<file path="src/rtl/exhaustive_vector_checker_pkg.sv">
// Shared types and limits for the exhaustive vector checker.
package evc_pkg;

   typedef enum logic [1:0] {
      IDLE,
      APPLY,
      WAIT,
      DONE
   } evc_state_t;

   localparam int EVC_MAX_N_IN = 16;
   localparam int EVC_SETTLE_W = 8;

endpackage

</file>
<file path="src/rtl/exhaustive_vector_checker_settle_timer.sv">
// Loadable down-counter that holds at zero; paces the settle wait of each vector.
module evc_settle_timer
   import evc_pkg::*;
(
   input  logic                    clk,
   input  logic                    rst_n,
   input  logic                    load,
   input  logic [EVC_SETTLE_W-1:0] load_val,
   output logic                    zero
);

   logic [EVC_SETTLE_W-1:0] cnt;

   always_ff @(posedge clk or negedge rst_n) begin
      if (!rst_n) begin
         cnt <= '0;
      end else if (load) begin
         cnt <= load_val;
      end else if (cnt != '0) begin
         cnt <= cnt - 1'b1;
      end
   end

   assign zero = (cnt == '0);

endmodule

</file>
<file path="config.mk">
export PLATFORM = asap7
export DESIGN_NAME = evc_settle_timer
export DESIGN_NICKNAME = d
export VERILOG_FILES = /design/src/rtl/exhaustive_vector_checker_pkg.sv /design/src/rtl/exhaustive_vector_checker_settle_timer.sv
export SDC_FILE = /design/constraint.sdc
export NUM_CORES = 1
export LEC_CHECK = 0
export BUFFER_PORTS_ARGS = -buffer_cell BUFx4_ASAP7_75t_R
export CAP_MARGIN = 10
export CORE_MARGIN = 1.5
export CORE_UTILIZATION = 30
export CORNER = TC
export CTS_CLUSTER_DIAMETER = 20
export DETAILED_ROUTE_END_ITERATION = 10
export HOLD_SLACK_MARGIN = 3.0
export PLACE_DENSITY_LB_ADDON = 0.08
export SETUP_SLACK_MARGIN = 2.0
export SYNTH_ARGS = -nofsm -noshare
export SYNTH_HDL_FRONTEND = slang
export SYNTH_SLANG_ARGS = --single-unit
</file>
<file path="constraint.sdc">
# times in ps, capacitances in fF
create_clock -name clk -period 200 [get_ports clk]
set_input_delay 40 -clock clk [delete_from_list [all_inputs] [get_ports clk]]
set_output_delay 40 -clock clk [all_outputs]
set_load 0.5 [all_outputs]
</file>
# Yosys cells after proc, flatten, opt, wreduce, memory -nomap -nowiden
# Index checks and enable logic that the tools add are counted.
dict set report classes {
  addsub 1
  muxes 2
  n_reduce_logical 3
}
# operator count
set op_table {}
lappend op_table {{8-bit 2-to-1 mux} 2}
lappend op_table {{8-bit logical NOT} 1}
lappend op_table {{8-bit nonzero test} 1}
lappend op_table {{8-bit by 1-bit subtractor with 8-bit output (second input constant)} 1}
lappend op_table {{2-bit nonzero test} 1}
dict set report word_totals {
  reg_bits 8
  input_bits 11
  out_inout_bits 1
  word_cells 7
}

# Logic depth before layout (Yosys ltp)
# Gate-level depths: netlist (run 1).
dict set report logic_depth {
  ltp_word 3
  ltp_mapped 4
  depth_no_buf 3
}

# Least setup slack after synthesis (run 1)
# No wires, ideal clock.
dict set report synth_path {
  path_type {reg2reg}
  from {register cnt[0]}
  to {register cnt[6]}
  setup_ps 20.5
  t_arrival_ps 189.0
  required_time_ps 179.5
  slack_ps -9.5
  path_stages_with_launch 5
  path_buffers 1
  period_less_slack_ps 209.5
  path_cell_list {DFFASRHQNx1 -> AND4x1 -> BUFx6f -> AND3x4 -> AO221x2}
}
dict set report synth_between {
  elab_chain_cells 3
  word_cells_on_any_way 5
  cone_classes {1 x add/sub; 2 x mux; 2 x reduce/logical}
}
# item line_no
set synth_rtl {}
lappend synth_rtl {{from (decl)} exhaustive_vector_checker_settle_timer.sv:12} ;# logic [EVC_SETTLE_W-1:0] cnt;
lappend synth_rtl {{from (signal assigned)} exhaustive_vector_checker_settle_timer.sv:18} ;# cnt <= load_val;
lappend synth_rtl {{from (signal assigned)} exhaustive_vector_checker_settle_timer.sv:20} ;# cnt <= cnt - 1'b1;
lappend synth_rtl {{8-bit by 1-bit subtractor with 8-bit output} exhaustive_vector_checker_settle_timer.sv:20}
lappend synth_rtl {{8-bit 2-to-1 mux} exhaustive_vector_checker_settle_timer.sv:19} ;# end else if (cnt != '0) begin
lappend synth_rtl {{8-bit 2-to-1 mux} exhaustive_vector_checker_settle_timer.sv:17} ;# end else if (load) begin
# Several ways; a longest one is shown, not always the timed one. The select of a mux whose other input is x is not followed.
# A chain may end at the register's enable or synchronous reset.

# Final worst setup path (run 1)
dict set report layout_path {
  from {register cnt[2]}
  to {output port zero}
}
dict set report layout_between {
  elab_chain_cells 1
}
# item line_no
set layout_rtl {}
lappend layout_rtl {{8-bit logical NOT} exhaustive_vector_checker_settle_timer.sv:24} ;# assign zero = (cnt == '0);
lappend layout_rtl {{to (decl)} exhaustive_vector_checker_settle_timer.sv:9} ;# output logic zero
# Every way passes these cells.

==> impl_metrics.ini, run 1 <==
[outcome]
outcome = finished with violations
violations = setup timing

[global_route]
grt_pass1_vias = 570
grt_max_degree = 16
grtUsagem3_pct = 5.38
m2_usage_pct = 6.39
m4_usage_pct = 2.18
grtUsageTotal_pct = 3.03
grt_overflow = 0
busiest_layer = M2
grt_pass1_wl_um = 233

[routing]
drt_iter0_markers = 10
drt_wl_total_um = 138
firstDrtPassIters = 2
drcViolationCount = 0
vias_per_cell = 4.95
wl_m4_um = 12
ant_nets = 0
dr_wl_m3_um = 62
num_vias = 549
m2Wirelength_um = 57
wl_per_cell_um = 1.24

[clocking]
htreeDepth = 1
clock_sinks = 8
clkSlewWorstSetupHoldPaths_ps = 16
ctsRootBufferMaster = BUFx2
clkLatencyLatePin_ps = 37
numCtsBuffers = 3
cts_tree = done
clock_path_buffers = 2

[synthesis]
synth_top_area_cell = DFFASRHQNx1
ys.warnings.count = 1
synthDistinctLibCells = 24
syn_inst = 44
synth.avg_cell_area_um2 = 0.164
synth_seq_area_share_pct = 41.9
synthTopCellsByArea = DFFASRHQNx1 42%, AO22x1 5.4%, AND2x2 4.8%
yosysTopAreaCellShare_pct = 41.9
syn_area_um2 = 7.23
synth-seq-cells = 8

[die]
dieWidth_um = 7.91
core_um2 = 22.3
rows = 17
start_util_pct = 32.4
die_y_um = 7.91
pin_count = 12
dieArea_um2 = 62.6

[final_layout]
diodes = 0
top_regs = cnt: 8 flops
fillers = 137
final_core_util_pct = 49.0
regMostFlops = cnt
nets = 90
layout-drive-gt1-share_pct = 54.5
fin_area_um2 = 10.9
area_growth_pct = 51.0
largest_reg_flops = 8

[critical_path]
r2r_slack_ps = 0.4
path_class = reg -> out
crit_start = cnt[2]$_DFFE_PN0P_
start_kind = flip-flop
r2r_start = cnt[2]$_DFFE_PN0P_
cp-end-kind = primary output
cp_cell_sequence = AND4x1 -> BUFx3 -> NAND2x2 -> INVx2 -> BUFx6f
worst-path-max-fanout = 2
crit_slowest_cell = DFFASRHQNx1
crit_required_ps = 160
crit_arrival_ps = 191
crit_path_max_incr_delay_ps = 62

[timing]
hold-worst-slack_ps = 14.8
setup_viol = 1
relSlewSlack_pct = 85.8
skew_ps = 2.05
worst_slew_pin_slew_ps = 45.4
finalHoldViolations = 0
setup_tns_ps = -31.5
fmax_mhz = 4320
period_needed_ps = 231
grt_setup_unrepaired = yes
period_share_pct = 116
slew_violations = 0
setup_ws_ps = -31.5

[placed_design]
place.gp.congestion = 0.504
dp_hpwl_um = 111
placed_area_um2 = 10.3
io_buffers = 11
place_ws_ps = -2.52

[run]
drv_cap = 0

[worst_hold_path]
hold_class = in -> async

[pwr]
powerDensity_nw_per_um2 = 12200
peakVddDrop_mv = 4.25
p_leak_nw = 7.72
## placed cells by master, fill, tap and decap left out, types with 2 or more instances in the layout
cell type	synthesis	routed
AND2x2	4	4
AND4x1	2	2
AO22x1	3	3
AOI211x1	2	2
AOI21x1	3	3
BUFx2	1	4
BUFx3	1	14
BUFx4	0	10
DFFASRHQNx1	8	8
INVx1	3	2
NOR2x1	2	2
TIEHIx1	1	8
XNOR2x2	2	2
## layer usage
metal	up-vias	share of wire (%)
M7	-	0
M6	0	0
M3	21	45
M2	304	41
M4	4	8.7
M5	0	3.6
M1	220	-
## path summary, 6_finish.rpt
path	to	depth (start not counted)
setup / recovery	zero	5
hold / removal	cnt[4]$_DFFE_PN0P_	2
setup reg to reg	cnt[3]$_DFFE_PN0P_	5
hold reg to reg	cnt[5]$_DFFE_PN0P_	3
max in group asynchronous	cnt[6]$_DFFE_PN0P_	2
min in group clk	cnt[7]$_DFFE_PN0P_	3
## critical path, delay by kind of cell (launching register included)
| family | cells | cell delay, ps |
|---|---|---|
| buffers and inverters | 3 | 45 |
| DFF | 1 | 62 |
| and+or+nand+nor | 2 | 46 |
## power by group
group / switching, mW / total [mW] / internal, mW
Combinational: 0.0218 / 0.0527 / 0.0308
Sequential: 0.00366 / 0.0494 / 0.0457
Clock: 0.0161 / 0.0315 / 0.0154
Total: 0.0416 / 0.134 / 0.0920
## cell type report
cell class	count	area (um2)	share of cell area (%)
multi-input combinational	29	3.72	34.0
clock buffer	3	0.219	2.00
sequential	8	3.03	27.8
tap	34	0.991	9.08
tie	8	0.350	3.20
timing repair buffer	26	2.46	22.6
inverter	3	0.146	1.34
## cell families after synthesis
family | after synthesis | share of synthesized area, %
flip-flops | 8 | 41.9
AND/OR/NAND/NOR | 13 | 20.0
AO/OA/AOI/OAI | 14 | 27.0
XOR/XNOR | 2 | 4.44
other | 1 | 0.605
buffers and inverters | 6 | 6.05
## synth_stat cells
| cell | count |
|---|---|
| DFFASRHQNx1 | 8 |
| AND2x2 | 4 |
| AO22x1 | 3 |
| AOI21x1 | 3 |
| INVx1 | 3 |
| AND4x1 | 2 |
| AOI211x1 | 2 |
| NOR2x1 | 2 |
| XNOR2x2 | 2 |
| AND3x4 | 1 |
| AND5x1 | 1 |
| AO21x1 | 1 |
| AO221x1 | 1 |
| AO221x2 | 1 |
| AO222x2 | 1 |
| AO22x2 | 1 |
| BUFx2 | 1 |
| BUFx3 | 1 |
| BUFx6f | 1 |
| NAND2x2 | 1 |
| NAND3x1 | 1 |
| OAI22x1 | 1 |
| OR2x2 | 1 |
| TIEHIx1 | 1 |
## timing repair
action | CTS | global route
setup endpoints to repair | 3 | 3
gates resized for setup | 3 | 0
setup buffers | 3 | 0
hold buffers | 1 | 0
hold endpoints to repair | 8 | 0
pin swaps | 2 | 0
## metrics by stage
stage               std cells  total power, mW
finish                    111            0.134
global route              111            0.138
CTS                       111            0.134
detailed placement        104           0.0987
global placement          104           0.0990
floorplan                  51           0.0822
No activity file was read; power rests on OpenSTA's default activity.
==> inputs of run 2 (changes only) <==
--- a/config.mk
+++ b/config.mk
@@ -10,6 +10,7 @@
 export CORE_MARGIN = 1.5
 export CORE_UTILIZATION = 30
 export CORNER = TC
+export CTS_BUF_LIST = BUFx4_ASAP7_75t_R BUFx8_ASAP7_75t_R BUFx16f_ASAP7_75t_R
 export CTS_CLUSTER_DIAMETER = 20
 export DETAILED_ROUTE_END_ITERATION = 10
 export HOLD_SLACK_MARGIN = 3.0
==> constraint.sdc (replaced) <==
# times in ps, capacitances in fF
create_clock -name clk -period 190 [get_ports clk]
set_input_delay 38 -clock clk [delete_from_list [all_inputs] [get_ports clk]]
set_output_delay 38 -clock clk [all_outputs]
set_load 0.5 [all_outputs]
==> impl_metrics.ini, run 2 (same netlist as run 1, synthesis figures left out) <==
[outcome]
outcome = finished with violations
violations = setup timing

[timing]
grt_setup_unrepaired = yes
setup_viol = 6
finalHoldViolations = 0
fmax_mhz = 4200
period_needed_ps = 238
skew_ps = 1.45
setup_tns_ps = -100
period_share_pct = 125
relSlewSlack_pct = 86.2
slew_violations = 0
worst_slew_pin_slew_ps = 44.1
setup_ws_ps = -47.9

[critical_path]
crit_required_ps = 152
cp-end-kind = primary output
cp_cell_sequence = AND4x1 -> BUFx3 -> NAND2x2 -> INVx2 -> BUFx6f
crit_slowest_cell = DFFASRHQNx1
crit_path_max_incr_delay_ps = 61
path_class = reg -> out
start_kind = flip-flop
worst-path-max-fanout = 2
crit_arrival_ps = 200

[final_layout]
diodes = 0
final_common_cell = BUFx3
layout-drive-gt1-share_pct = 60.0
largest_reg_flops = 8
area_growth_pct = 58.1
nets = 93
top_regs = cnt: 8 flops
regMostFlops = cnt
mostFrequentLayoutCells = 15 x BUFx3, 13 x BUFx4, 8 x DFFASRHQNx1, 8 x TIEHIx1

[die]
die_y_um = 7.91
dieWidth_um = 7.91
start_util_pct = 32.4
core_um2 = 22.3
rows = 17
pin_count = 12
dieArea_um2 = 62.6

[clocking]
clkLatencyLatePin_ps = 46
clock_sinks = 8
numCtsBuffers = 3
clkSlewWorstSetupHoldPaths_ps = 13
clock_path_buffers = 2
htreeDepth = 1
ctsRootBufferMaster = BUFx4
cts_tree = done

[global_route]
m2_usage_pct = 6.12
busiest_layer = M2
grt_max_degree = 16
grtUsageTotal_pct = 3.15
grtUsagem3_pct = 5.64
m4_usage_pct = 2.66
grt_pass1_wl_um = 230
grt_pass1_vias = 541
grt_overflow = 0

[routing]
firstDrtPassIters = 3
vias_per_cell = 4.94
wl_per_cell_um = 1.24
num_vias = 563
ant_nets = 0
drcViolationCount = 0
drt_iter0_markers = 10
drt_wl_total_um = 141

[run]
drv_cap = 0

[pwr]
peakVddDrop_mv = 4.87
p_leak_nw = 8.89
powerDensity_nw_per_um2 = 13500
power_mw = 0.155

[placed_design]
io_buffers = 11
place.gp.congestion = 0.503
place_ws_ps = -7.49
dp_hpwl_um = 114

[worst_hold_path]
hold_class = in -> async
run 2: final timing paths:
kind                                     from                 end  slack, ps  cells after the start
setup / recovery           cnt[2]$_DFFE_PN0P_                zero        -48                      5
hold / removal                          rst_n  cnt[2]$_DFFE_PN0P_          5                      2
setup reg to reg           cnt[2]$_DFFE_PN0P_  cnt[3]$_DFFE_PN0P_        -25                      6
hold reg to reg            cnt[5]$_DFFE_PN0P_  cnt[5]$_DFFE_PN0P_         95                      3
max in group asynchronous               rst_n  cnt[3]$_DFFE_PN0P_        170                      2
min in group clk                  load_val[7]  cnt[7]$_DFFE_PN0P_         18                      3
run 2: final cells by class:
cell class,count,area [um2]
Sequential cell,8,3.03
Fill cell,117,10.9
Tap cell,34,0.991
Tie cell,8,0.350
Timing Repair Buffer,29,2.84
Clock buffer,3,0.306
Multi-Input combinational cell,29,3.76
Inverter,3,0.146
run 2: routing by layer:
| layer | up-vias | wire [um] |
|---|---|---|
| M4 | 10 | 18 |
| M2 | 299 | 48 |
| M5 | 0 | 6 |
| M1 | 226 | - |
| M6 | 0 | 0 |
| M7 | - | 0 |
| M3 | 28 | 66 |
run 2: where the power goes:
group          internal [mW]  switching [mW]  total (mW)
Sequential            0.0483         0.00434      0.0526
Combinational         0.0349          0.0230      0.0579
Clock                 0.0282          0.0161      0.0443
run 2: metrics by stage:
step | util (%) | hold slack (ps) | area (um2) | std cells
global route | 51.2 | 5.12 | 11.4 | 114
floorplan | - | 16.8 | 7.54 | 51
detailed placement | 47.4 | 39.8 | 10.6 | 107
global placement | 47.4 | 40.0 | 10.6 | 107
CTS | 50.4 | 5.21 | 11.2 | 113
finish | 51.2 | 5.04 | 11.4 | 114
run 2: repair_timing:
| item | 4_1_cts | 5_1_grt |
|---|---|---|
| pin swaps | 5 | 6 |
| hold endpoints to repair | 8 | 0 |
| resized for setup | 4 | 5 |
| cloned | 0 | 0 |
| hold buffers | 1 | 0 |
| endpoints found under the setup margin | 5 | 9 |
| setup buffers | 2 | 2 |
run 2: worst max-delay path, delay by kind of cell, from the launching register on:
kind	cells	cell delay (ps)
DFF	1	61
and+or+nand+nor	2	46
buffers and inverters	3	46
